===== src/rtl/scs8hd_or_tree_pipe.sv =====
// ---------------------------------------------------------------------------
// scs8hd_or_tree_pipe
//   Pipelined multi-channel OR-reduction with a valid/ready handshake and an
//   optional sticky accumulator. Each of CH channels reduces WIDTH bits through
//   a registered radix-3 OR tree. Partial groups at each level are zero-padded.
//   Latency is L = max(1, ceil(log3(WIDTH))) cycles and throughput is one beat
//   per cycle.
//
// Ports
//   CLK        in   1         clock, rising edge
//   RESETB     in   1         asynchronous active-low reset
//   A          in   CH*WIDTH  channel c occupies A[c*WIDTH +: WIDTH]
//   VALID_IN   in   1         A is valid this cycle
//   READY_OUT  out  1         block accepts A this cycle (combinational)
//   X          out  CH        per-channel OR result (combinational on STICKY)
//   VALID_OUT  out  1         X is valid this cycle
//   READY_IN   in   1         downstream accepts X this cycle
//   STICKY     in   1         1 = OR the accumulator into X
//   CLR        in   1         synchronous clear of the accumulator
// ---------------------------------------------------------------------------
module scs8hd_or_tree_pipe #(
  parameter int unsigned WIDTH = 9,
  parameter int unsigned CH    = 2
) (
  input  logic                  CLK,
  input  logic                  RESETB,
  input  logic [CH*WIDTH-1:0]   A,
  input  logic                  VALID_IN,
  output logic                  READY_OUT,
  output logic [CH-1:0]         X,
  output logic                  VALID_OUT,
  input  logic                  READY_IN,
  input  logic                  STICKY,
  input  logic                  CLR
);

  // Per-channel bit count after k radix-3 reductions.
  function automatic int unsigned f_lvl_w(input int unsigned w, input int unsigned k);
    int unsigned r;
    r = w;
    for (int unsigned i = 0; i < k; i++) begin
      r = (r + 2) / 3;
    end
    return r;
  endfunction

  // Number of registered levels; at least one even when WIDTH=1.
  function automatic int unsigned f_levels(input int unsigned w);
    int unsigned r;
    int unsigned n;
    r = w;
    n = 0;
    while (r > 1) begin
      r = (r + 2) / 3;
      n++;
    end
    return (n == 0) ? 1 : n;
  endfunction

  localparam int unsigned L = f_levels(WIDTH);

  logic          w_en;
  logic [CH-1:0] w_r;
  logic [CH-1:0] r_acc;

  // Global advance: bubbles are not squeezed out, the whole tree moves together.
  assign w_en      = !VALID_OUT || READY_IN;
  assign READY_OUT = w_en;

  for (genvar k = 1; k <= L; k++) begin : g_lvl
    localparam int unsigned WP = f_lvl_w(WIDTH, k - 1);
    localparam int unsigned WC = f_lvl_w(WIDTH, k);

    logic [CH*WP-1:0]   w_prev;
    logic               w_prev_vld;
    logic [CH*3*WC-1:0] w_pad;
    logic [CH*WC-1:0]   w_next;
    logic [CH*WC-1:0]   r_data;
    logic               r_vld;

    if (k == 1) begin : g_src
      assign w_prev     = A;
      assign w_prev_vld = VALID_IN;
    end else begin : g_src
      assign w_prev     = g_lvl[k-1].r_data;
      assign w_prev_vld = g_lvl[k-1].r_vld;
    end

    // Zero-extend each channel to a whole number of 3-bit groups.
    always_comb begin
      w_pad = '0;
      for (int unsigned c = 0; c < CH; c++) begin
        w_pad[c*3*WC +: 3*WC] = (3*WC)'(w_prev[c*WP +: WP]);
      end
    end

    // One OR3 per group.
    always_comb begin
      w_next = '0;
      for (int unsigned c = 0; c < CH; c++) begin
        for (int unsigned j = 0; j < WC; j++) begin
          w_next[c*WC + j] = |w_pad[c*3*WC + 3*j +: 3];
        end
      end
    end

    // Level register: loads on advance, holds otherwise.
    always_ff @(posedge CLK or negedge RESETB) begin
      if (!RESETB) begin
        r_data <= '0;
        r_vld  <= 1'b0;
      end else if (w_en) begin
        r_data <= w_next;
        r_vld  <= w_prev_vld;
      end
    end
  end

  assign w_r       = g_lvl[L].r_data;
  assign VALID_OUT = g_lvl[L].r_vld;

  // Sticky accumulator; a coincident CLR still lets the current beat see the old value.
  always_ff @(posedge CLK or negedge RESETB) begin
    if (!RESETB) begin
      r_acc <= '0;
    end else if (CLR) begin
      r_acc <= '0;
    end else if (VALID_OUT && READY_IN) begin
      r_acc <= r_acc | X;
    end
  end

  assign X = w_r | (STICKY ? r_acc : '0);

endmodule


===== config.mk =====
export PLATFORM = ihp-sg13g2
export DESIGN_NAME = scs8hd_or_tree_pipe
export DESIGN_NICKNAME = d
export VERILOG_FILES = /design/src/rtl/scs8hd_or_tree_pipe.sv
export SDC_FILE = /design/constraint.sdc
export NUM_CORES = 1
export LEC_CHECK = 0
export ABC_CLOCK_PERIOD_IN_PS = 800
export BUFFER_PORTS_ARGS = -buffer_cell sg13g2_buf_4
export CAP_MARGIN = 20
export CORE_AREA = 20 20 83 86
export CTS_BUF_LIST = sg13g2_buf_8
export DETAILED_ROUTE_END_ITERATION = 10
export DIE_AREA = 0 0 103 106
export GPL_ROUTABILITY_DRIVEN = 1
export MAX_ROUTING_LAYER = Metal4
export PLACE_DENSITY = 0.48
export SLEW_MARGIN = 10
export SYNTH_ARGS = -nofsm -noshare
export SYNTH_HDL_FRONTEND = slang
export SYNTH_SLANG_ARGS = --single-unit

===== constraint.sdc =====
create_clock -name CLK -period 0.8 [get_ports CLK]
set_clock_uncertainty 0.1 [all_clocks]
set_input_delay 0.08 -clock CLK [delete_from_list [all_inputs] [get_ports CLK]]
set_output_delay 0.08 -clock CLK [all_outputs]
set_load 0.005 [all_outputs]

==> results of run 1 <==
## what timing repair did
action | CTS | global route
setup buffers | 0 | 0
setup endpoints to repair | 0 | 1
hold endpoints to repair | 2 | 0
gates resized for setup | 0 | 1
hold buffers | 1 | 0
## registers in the layout (all words and copies together), names as in the netlist
| name | cells |
|---|---|
| g_lvl.r_vld | 1 |
| g_lvl.r_data | 8 |
| VALID_OUT | 1 |
| r_acc | 2 |
## synthesized netlist by cell type
master	count
dfrbpq_1	12
mux2_1	8
or3_1	8
a21o_1	2
a21oi_1	2
inv_1	2
nand3_1	2
buf_8	1
mux2_2	1
nand2b_1	1
nand2b_2	1
## layer usage
metal	GRT usage, %	part of all wire (%)
Metal2	7.49	54
Metal5	-	0
Metal3	4.38	46
Metal4	0	0
## critical path: cells and delay by family, from the launching register on
kind	cells	cell delay, ns
DFF	1	0.18
buffers and inverters	2	0.19
and+or+nand+nor	1	0.08
## metrics by stage
stage | worst slack [ns] | utilization [%] | hold WS (ns) | cells | total power [mW]
2_1_floorplan | 0.0895 | - | 0.0327 | 40 | 0.897
3_5_place_dp | 0.0414 | 36.9 | 0.112 | 70 | 0.999
3_3_place_gp | 0.0470 | 36.9 | 0.113 | 70 | 0.997
6_report | 0.0485 | 39.3 | 0.0417 | 74 | 1.41
5_1_grt | 0.00852 | 39.3 | 0.0415 | 74 | 1.46
4_1_cts | 0.0144 | 39.2 | 0.0418 | 74 | 1.42
## layout by cell type (no fill, tap or decap), drive strengths merged
cell type and n:
buf 34, dfrbpq 12, mux2 9, or3 8, a21o 2, inv 2
nand3 2, a21oi 2, nand2b 2, dlygate4sd3 1
## worst max-delay path by stage
stage | endpoint | slack [ns] | depth (start not counted)
final | READY_OUT | 0.05 | 3
after detailed placement | g_lvl[1].r_data[4]$_DFFE_PN0P_ | 0.04 | 4
after global placement | g_lvl[1].r_data[4]$_DFFE_PN0P_ | 0.05 | 4
after global routing | READY_OUT | 0.009 | 3
after CTS | READY_OUT | 0.01 | 3
after floorplan | g_lvl[2].r_data[1]$_DFFE_PN0P_ | 0.09 | 3
## cells by family (layout without fill, tap and decap cells)
logic type | count (synthesis) | count (layout)
compound gates | 4 | 4
buf+inv | 3 | 37
flops | 12 | 12
mux | 9 | 9
simple gates | 12 | 12
## area by class of cell
type,instances,area [sq um]
multi-input cells,25,352
repair buffers,32,463
clock buffers,3,70.8
inverters,2,10.9
flip-flops and latches,12,588
fillers,227,2290
## report_power, final
part,switching (mW),total [mW],internal (mW)
Combinational,0.0467,0.169,0.122
Clock,0.135,0.411,0.276
Sequential,0.0134,0.828,0.814
==> flow_metrics.py, run 1 <==
metrics = {
    "logic_synthesis": {
        "synthMuxAreaShare_pct": 16.9,
        "synth_top_area_share_pct": 60.3,
        "synth_warnings": 1,
        "synth_top_area_cell": "dfrbpq_1",
        "ys_types": 11,
        "ys_ff_latch": 12,
        "synth-compound-area-share_pct": 4.47,
        "synth_comb_area_leader": "multiplexers",
        "synthSimpleGateAreaFrac_pct": 14.7,
        "syn-instance-count": 40,
        "synth_xor_area_share_pct": 0,
        "syn_area_sq_um": 974,
        "synth_area_per_cell_sq_um": 24.4,
        "syn_nets": 64,
        "ys_seq_area_share_pct": 60.3,
        "ys_top_cells_by_area": "dfrbpq_1 (60%), mux2_1 (15%), or3_1 (10%)",
    },
    "flow_run": {
        "cap_violations": 0,
    },
    "hold_path": {
        "hold_path_class": "in -> reg",
        "min_path_cells": 3,
        "hold_end": "r_acc[0]$_DFFE_PN0P_",
        "hold_start": "READY_IN",
    },
    "cts": {
        "cts.sink_count": 12,
        "insertion_delay_ns": 0.12,
        "clockRootBuffer": "buf_8",
        "tritoncts": "done",
        "cts_buffers": 3,
        "path_clk_slew_ns": 0.03,
        "cts-htree-levels": 1,
        "clock_path_buffers": 2,
    },
    "global_route": {
        "grt_pass1_vias": 433,
        "grt_usage_pct": 4.01,
        "overflow": 0,
        "antenna_found_initial": 0,
        "grt_max_degree": 9,
        "grt_pass1_wl_um": 3100,
    },
    "detailed_routing": {
        "drtAntennaViolNets": 0,
        "wl_metal2_um": 1090,
        "drc": 0,
        "route.metal3.wl_um": 930,
        "routed_wl_um": 2020,
        "drt-pass1-iter-count": 2,
        "wl_metal4_um": 0,
        "post_drt_wl_per_cell_um": 27.3,
        "drt_iter0_drc": 11,
        "viasPerCell": 4.99,
        "via_count": 369,
    },
    "worst_setup_path": {
        "path_class": "reg -> out",
        "startpoint": "VALID_OUT$_DFFE_PN0P_",
        "startpoint_type": "flip-flop",
        "worstPathRequired_ns": 0.62,
        "crit_path_top_delay_cell": "dfrbpq_1",
        "cpMostUsedCell": "buf_4",
        "timing.rr.start": "VALID_OUT$_DFFE_PN0P_",
        "end_kind": "output pin",
        "cp_slowest_stage_delay_ns": 0.18,
        "reg2reg_to": "g_lvl[1].r_data[4]$_DFFE_PN0P_",
        "critical_path_arrival_ns": 0.57,
        "crit_fanout": 5,
        "reg2reg_depth": 3,
        "reg2reg_setup_slack_ns": 0.08,
        "path_cells": "nand2b_2 > buf_4 > buf_4",
    },
    "timing": {
        "period_share_pct": 93.9,
        "drv_fanout": 0,
        "setup_tns_ns": 0,
        "slew_headroom_pct": 95.3,
        "setup_viol": 0,
        "final_hold_viol_count": 0,
        "fmax_mhz": 1330,
        "drv_slew": 0,
        "tightest_slew_ns": 0.118,
        "fin_crit_ns": 0.751,
        "rsz0062_at_grt": "no",
    },
    "final_layout": {
        "fin_area_sq_mm": 0.00148,
        "layout-drive-gt1-share_pct": 47.3,
        "areaGrowthSynthToFinish_pct": 52.3,
        "diodes": 0,
        "final_nets": 100,
    },
    "floorplanning": {
        "chipHeight_um": 106,
        "num_io_pins": 28,
        "tap_cells": 0,
        "die_area_sq_mm": 0.0109,
        "die_w_um": 103,
        "rows": 16,
        "design.core.area_sq_mm": 0.00377,
        "start_util_pct": 25.8,
    },
    "pwr": {
        "p_per_area_mw_per_mm2": 948,
        "leakagePower_nw": 157,
        "ir_drop_mv": 6.14,
    },
    "run_status": {
        "status": "completed",
    },
    "place": {
        "gp_congestion": 0.655,
        "portBuffers": 27,
        "post_dp_cell_area_sq_mm": 0.00139,
    },
}
No activity file was read; power rests on OpenSTA's default activity.
==> inputs of run 2 (changes only) <==
--- a/config.mk
+++ b/config.mk
@@ -14,7 +14,8 @@
 export DIE_AREA = 0 0 103 106
 export GPL_ROUTABILITY_DRIVEN = 1
 export MAX_ROUTING_LAYER = Metal4
-export PLACE_DENSITY = 0.48
+export PLACE_DENSITY = 0.46
+export RECOVER_POWER = 25
 export SLEW_MARGIN = 10
 export SYNTH_ARGS = -nofsm -noshare
 export SYNTH_HDL_FRONTEND = slang
==> flow_metrics.py, run 2 (synthesis results as in run 1) <==
metrics = {
    "worst_setup_path": {
        "reg2reg_depth": 3,
        "crit_path_top_delay_cell": "dfrbpq_1",
        "cp_slowest_stage_delay_ns": 0.18,
        "critical_path_arrival_ns": 0.56,
        "crit_family": "flip-flops",
        "reg2reg_to": "g_lvl[2].r_data[0]$_DFFE_PN0P_",
        "worstPathRequired_ns": 0.62,
        "end_kind": "output pin",
        "cpMostUsedCell": "buf_4",
        "crit_fanout": 4,
        "path_cells": "nand2b_2 > buf_4 > buf_4",
        "reg2reg_setup_slack_ns": 0.07,
        "path_depth": 3,
        "timing.rr.start": "VALID_OUT$_DFFE_PN0P_",
        "path_class": "reg -> out",
        "startpoint_type": "flip-flop",
        "worst-path-buf-inv": 2,
    },
    "detailed_routing": {
        "drt_iter0_drc": 20,
        "route.metal3.wl_um": 772,
        "routed_wl_um": 1930,
        "drt-pass1-iter-count": 2,
        "wl_metal2_um": 1150,
        "highest_layer": "Metal3",
        "via_count": 373,
        "wl_metal4_um": 0,
        "post_drt_wl_per_cell_um": 25.7,
        "drc": 0,
        "drtAntennaViolNets": 0,
        "viasPerCell": 4.97,
    },
    "final_layout": {
        "layout-drive-gt1-share_pct": 44.0,
        "reg.largest.list": "g_lvl.r_data x8, r_acc x2",
        "largest_register_ff_count": 8,
        "fin_cells": 75,
        "areaGrowthSynthToFinish_pct": 51.2,
        "top_register": "g_lvl.r_data",
        "utilization_pct": 39.0,
        "nFillCells": 232,
        "diodes": 0,
        "final_cell_mix": "buf_4 (28), dfrbpq_1 (12), or3_1 (8), mux2_1 (8), buf_1 (4)",
        "final_common_cell": "buf_4",
        "final_nets": 101,
        "fin_area_sq_mm": 0.00147,
    },
    "floorplanning": {
        "die_area_sq_mm": 0.0109,
        "die_w_um": 103,
        "rows": 16,
        "chipHeight_um": 106,
        "start_util_pct": 25.8,
        "num_io_pins": 28,
        "tap_cells": 0,
        "design.core.area_sq_mm": 0.00377,
    },
    "timing": {
        "drv_slew": 0,
        "fin_crit_ns": 0.742,
        "slew_headroom_pct": 92.3,
        "period_share_pct": 92.7,
        "drv_fanout": 0,
        "rsz0062_at_grt": "no",
        "setup_tns_ns": 0,
        "tightest_slew_ns": 0.193,
        "final_hold_viol_count": 0,
        "post-route-worst-setup-slack_ns": 0.0581,
        "whs_ns": 0.0384,
        "setup_viol": 0,
        "fmax_mhz": 1350,
    },
    "cts": {
        "cts.sink_count": 12,
        "cts-htree-levels": 1,
        "clockRootBuffer": "buf_8",
        "cts_buffers": 3,
        "tritoncts": "done",
        "clock_path_buffers": 2,
        "cts_resized": 0,
        "insertion_delay_ns": 0.12,
        "path_clk_slew_ns": 0.03,
    },
    "pwr": {
        "finalPower_mw": 1.40,
        "ir_drop_mv": 7.71,
        "leakagePower_nw": 157,
        "p_per_area_mw_per_mm2": 951,
    },
    "hold_path": {
        "hold_end": "r_acc[1]$_DFFE_PN0P_",
        "hold_start": "READY_IN",
        "hold_path_class": "in -> reg",
        "min_path_cells": 3,
    },
    "flow_run": {
        "cap_violations": 0,
    },
    "place": {
        "portBuffers": 27,
        "gp_congestion": 0.633,
        "dp_slack_ns": 0.0246,
        "dp_cells": 70,
        "post_dp_cell_area_sq_mm": 0.00139,
    },
    "global_route": {
        "grt_pass1_wl_um": 2930,
        "antenna_found_initial": 0,
        "grt_max_degree": 8,
        "grt_usage_pct": 3.76,
        "grt_pass1_vias": 426,
        "overflow": 0,
    },
    "run_status": {
        "status": "completed",
    },
}
[run 2: where the power goes]
| group | internal [mW] | switching, mW | total, mW |
|---|---|---|---|
| logic | 0.117 | 0.0455 | 0.163 |
| registers | 0.814 | 0.0129 | 0.827 |
| clock network | 0.276 | 0.136 | 0.412 |
[run 2: how the worst max path moves through the flow]
stage | to | slack (ns) | startpoint
after CTS | READY_OUT | 0.003 | VALID_OUT$_DFFE_PN0P_
final | READY_OUT | 0.06 | VALID_OUT$_DFFE_PN0P_
after floorplan | g_lvl[2].r_data[1]$_DFFE_PN0P_ | 0.09 | VALID_OUT$_DFFE_PN0P_
after detailed placement | g_lvl[1].r_data[5]$_DFFE_PN0P_ | 0.02 | READY_IN
after global placement | g_lvl[1].r_data[4]$_DFFE_PN0P_ | 0.04 | READY_IN
after global routing | READY_OUT | 0.009 | VALID_OUT$_DFFE_PN0P_
[run 2: metal layers]
layer | global-route usage, % | up-vias
Metal5 | - | -
Metal4 | 0 | 0
Metal3 | 3.88 | 0
Metal2 | 7.36 | 148
Metal1 | - | 225
[run 2: cell type report]
type	count	area, sq um	area share [%]
flip-flops and latches	12	588	39.9
inverters	2	10.9	0.739
multi-input cells	25	352	23.9
repair buffers	33	452	30.7
clock buffers	3	70.8	4.80
[run 2: worst register-to-register path: cells and delay by family, from the launching register on]
kind / cells / stage delay [ns]
flip-flops: 1 / 0.18
AND/OR/NAND/NOR: 1 / 0.05
multiplexers: 1 / 0.18
buffers and inverters: 1 / 0.10
[run 2: timing repair]
action | 4_1_cts | 5_1_grt
hold buffers | 1 | 0
hold endpoints to repair | 2 | 0
setup buffers | 0 | 1
setup endpoints to repair | 0 | 2
==> inputs of run 3 (changes only) <==
--- a/config.mk
+++ b/config.mk
@@ -8,13 +8,15 @@
 export ABC_CLOCK_PERIOD_IN_PS = 800
 export BUFFER_PORTS_ARGS = -buffer_cell sg13g2_buf_4
 export CAP_MARGIN = 20
+export CELL_PAD_IN_SITES_DETAIL_PLACEMENT = 1
+export CELL_PAD_IN_SITES_GLOBAL_PLACEMENT = 1
 export CORE_AREA = 20 20 83 86
 export CTS_BUF_LIST = sg13g2_buf_8
 export DETAILED_ROUTE_END_ITERATION = 10
 export DIE_AREA = 0 0 103 106
 export GPL_ROUTABILITY_DRIVEN = 1
 export MAX_ROUTING_LAYER = Metal4
-export PLACE_DENSITY = 0.46
+export PLACE_DENSITY = 0.56
 export RECOVER_POWER = 25
 export SLEW_MARGIN = 10
 export SYNTH_ARGS = -nofsm -noshare
==> flow_metrics.py, run 3 (synthesis results as in run 1) <==
metrics = {
    "timing": {
        "fin_crit_ns": 0.746,
        "period_share_pct": 93.3,
        "setup_viol": 0,
        "setup_tns_ns": 0,
        "slew_headroom_pct": 92.5,
        "rsz0062_at_grt": "no",
        "drv_slew": 0,
        "final_hold_viol_count": 0,
        "fmax_mhz": 1340,
        "drv_fanout": 0,
        "tightest_slew_ns": 0.188,
    },
    "cts": {
        "postCtsSetupBuffers": 0,
        "clockRootBuffer": "buf_8",
        "cts_buffers": 3,
        "tritoncts": "done",
        "cts-htree-levels": 1,
        "insertion_delay_ns": 0.12,
        "path_clk_slew_ns": 0.03,
        "cts.sink_count": 12,
        "clock_path_buffers": 2,
    },
    "final_layout": {
        "largest_register_ff_count": 8,
        "final_common_cell": "buf_4",
        "final_nets": 100,
        "nFillCells": 258,
        "layout-drive-gt1-share_pct": 45.9,
        "reg.largest.list": "g_lvl.r_data x8, r_acc x2",
        "top_register": "g_lvl.r_data",
        "fin_cells": 74,
        "diodes": 0,
        "areaGrowthSynthToFinish_pct": 51.0,
        "final_cell_mix": "buf_4 (26), dfrbpq_1 (11), or3_1 (8), mux2_1 (8), buf_8 (4)",
    },
    "pwr": {
        "p_per_area_mw_per_mm2": 953,
        "pwr-share-clk_pct": 29.2,
        "ir_drop_mv": 2.46,
        "p_comb_share_pct": 11.7,
        "power.share.sequential_pct": 59.1,
        "leakagePower_nw": 149,
        "swShare_pct": 13.7,
        "power_switching_mw": 0.193,
        "power.internal_mw": 1.21,
    },
    "floorplanning": {
        "design.core.area_sq_mm": 0.00377,
        "num_io_pins": 28,
        "die_area_sq_mm": 0.0109,
        "tap_cells": 0,
        "chipHeight_um": 106,
        "die_w_um": 103,
        "rows": 16,
        "start_util_pct": 25.8,
    },
    "global_route": {
        "grt_pass1_vias": 448,
        "grt_pass1_wl_um": 3360,
        "grt_max_degree": 8,
        "grt_usage_pct": 4.29,
        "overflow": 0,
        "antenna_found_initial": 0,
    },
    "worst_setup_path": {
        "worst-path-buf-inv": 2,
        "cp_slowest_stage_delay_ns": 0.18,
        "crit_family": "flip-flops",
        "startpoint_type": "flip-flop",
        "path_cells": "nand2b_2 > buf_8 > buf_4",
        "crit_path_top_delay_cell": "dfrbpq_2",
        "end_kind": "output pin",
        "crit_fanout": 7,
        "worstPathRequired_ns": 0.62,
        "path_class": "reg -> out",
        "critical_path_arrival_ns": 0.57,
    },
    "detailed_routing": {
        "drtAntennaViolNets": 0,
        "routed_wl_um": 2080,
        "viasPerCell": 5.16,
        "drc": 0,
        "drt-pass1-iter-count": 2,
        "via_count": 382,
        "drt_iter0_drc": 5,
        "post_drt_wl_per_cell_um": 28.1,
    },
    "hold_path": {
        "hold_path_class": "in -> reg",
    },
    "run_status": {
        "status": "completed",
    },
    "place": {
        "gp_congestion": 0.669,
        "dp_cells": 70,
        "dp_hpwl_um": 1770,
        "portBuffers": 27,
    },
    "flow_run": {
        "cap_violations": 0,
    },
}
[run 3: cell types whose count changed in the layout (fill, tap and decap cells not counted)]
| cell | change |
|---|---|
| buf_2 | +1 |
| buf_1 | -1 |
| buf_8 | +1 |
| buf_4 | -2 |
| dfrbpq_2 | +1 |
| dfrbpq_1 | -1 |
[run 3: final cells by class]
cell class	instances	area [sq um]	area share (%)
multi-input combinational	25	352	23.9
clock buffer	3	70.8	4.81
inverter	2	10.9	0.740
timing repair buffer	32	448	30.5
sequential	12	590	40.1
[run 3: routing by layer]
metal | global-route usage, % | wire length (um) | share of wire (%)
Metal4 | 0 | 0 | 0
Metal2 | 8.05 | 1110 | 53
Metal3 | 4.67 | 971 | 47
Metal5 | - | 0 | 0
[run 3: path summary, 6_finish.rpt]
kind | startpoint | to | slack (ns) | depth (start not counted)
max | VALID_OUT$_DFFE_PN0P_ | READY_OUT | 0.05 | 3
min | VALID_IN | g_lvl[1].r_vld$_DFFE_PN0P_ | 0.05 | 2
max reg2reg | VALID_OUT$_DFFE_PN0P_ | g_lvl[1].r_data[0]$_DFFE_PN0P_ | 0.08 | 3
min reg2reg | g_lvl[1].r_vld$_DFFE_PN0P_ | VALID_OUT$_DFFE_PN0P_ | 0.18 | 1
max in group asynchronous | RESETB | r_acc[1]$_DFFE_PN0P_ | 0.19 | 2
min in group asynchronous | RESETB | VALID_OUT$_DFFE_PN0P_ | 0.15 | 1
[run 3: power groups by stage]
stage | combinational, mW | clock (mW) | sequential (mW)
finish | 0.164 | 0.410 | 0.829
global route | 0.179 | 0.436 | 0.833
CTS | 0.163 | 0.418 | 0.828
detailed placement | 0.159 | 0 | 0.833
global placement | 0.157 | 0 | 0.833
floorplan | 0.0663 | 0 | 0.831
[run 3: timing repair]
item / in CTS / in global routing
hold endpoints to repair: 2 / 0
hold buffers: 1 / 0
endpoints found under the setup margin: 0 / 2
resized for setup: 0 / 3
[run 3: metrics by stage]
stage / instance area (sq um) / util (%) / power, mW / hold WS, ns / worst slack [ns]
after floorplan: 974 / - / 0.897 / 0.0327 / 0.0895
after global routing: 1470 / 39.0 / 1.45 / 0.0582 / 0.00319
after CTS: 1470 / 38.9 / 1.41 / 0.0413 / 0.0328
after global placement: 1380 / 36.6 / 0.990 / 0.116 / 0.0561
after detailed placement: 1380 / 36.6 / 0.993 / 0.118 / 0.0426
final: 1470 / 39.0 / 1.40 / 0.0457 / 0.0537
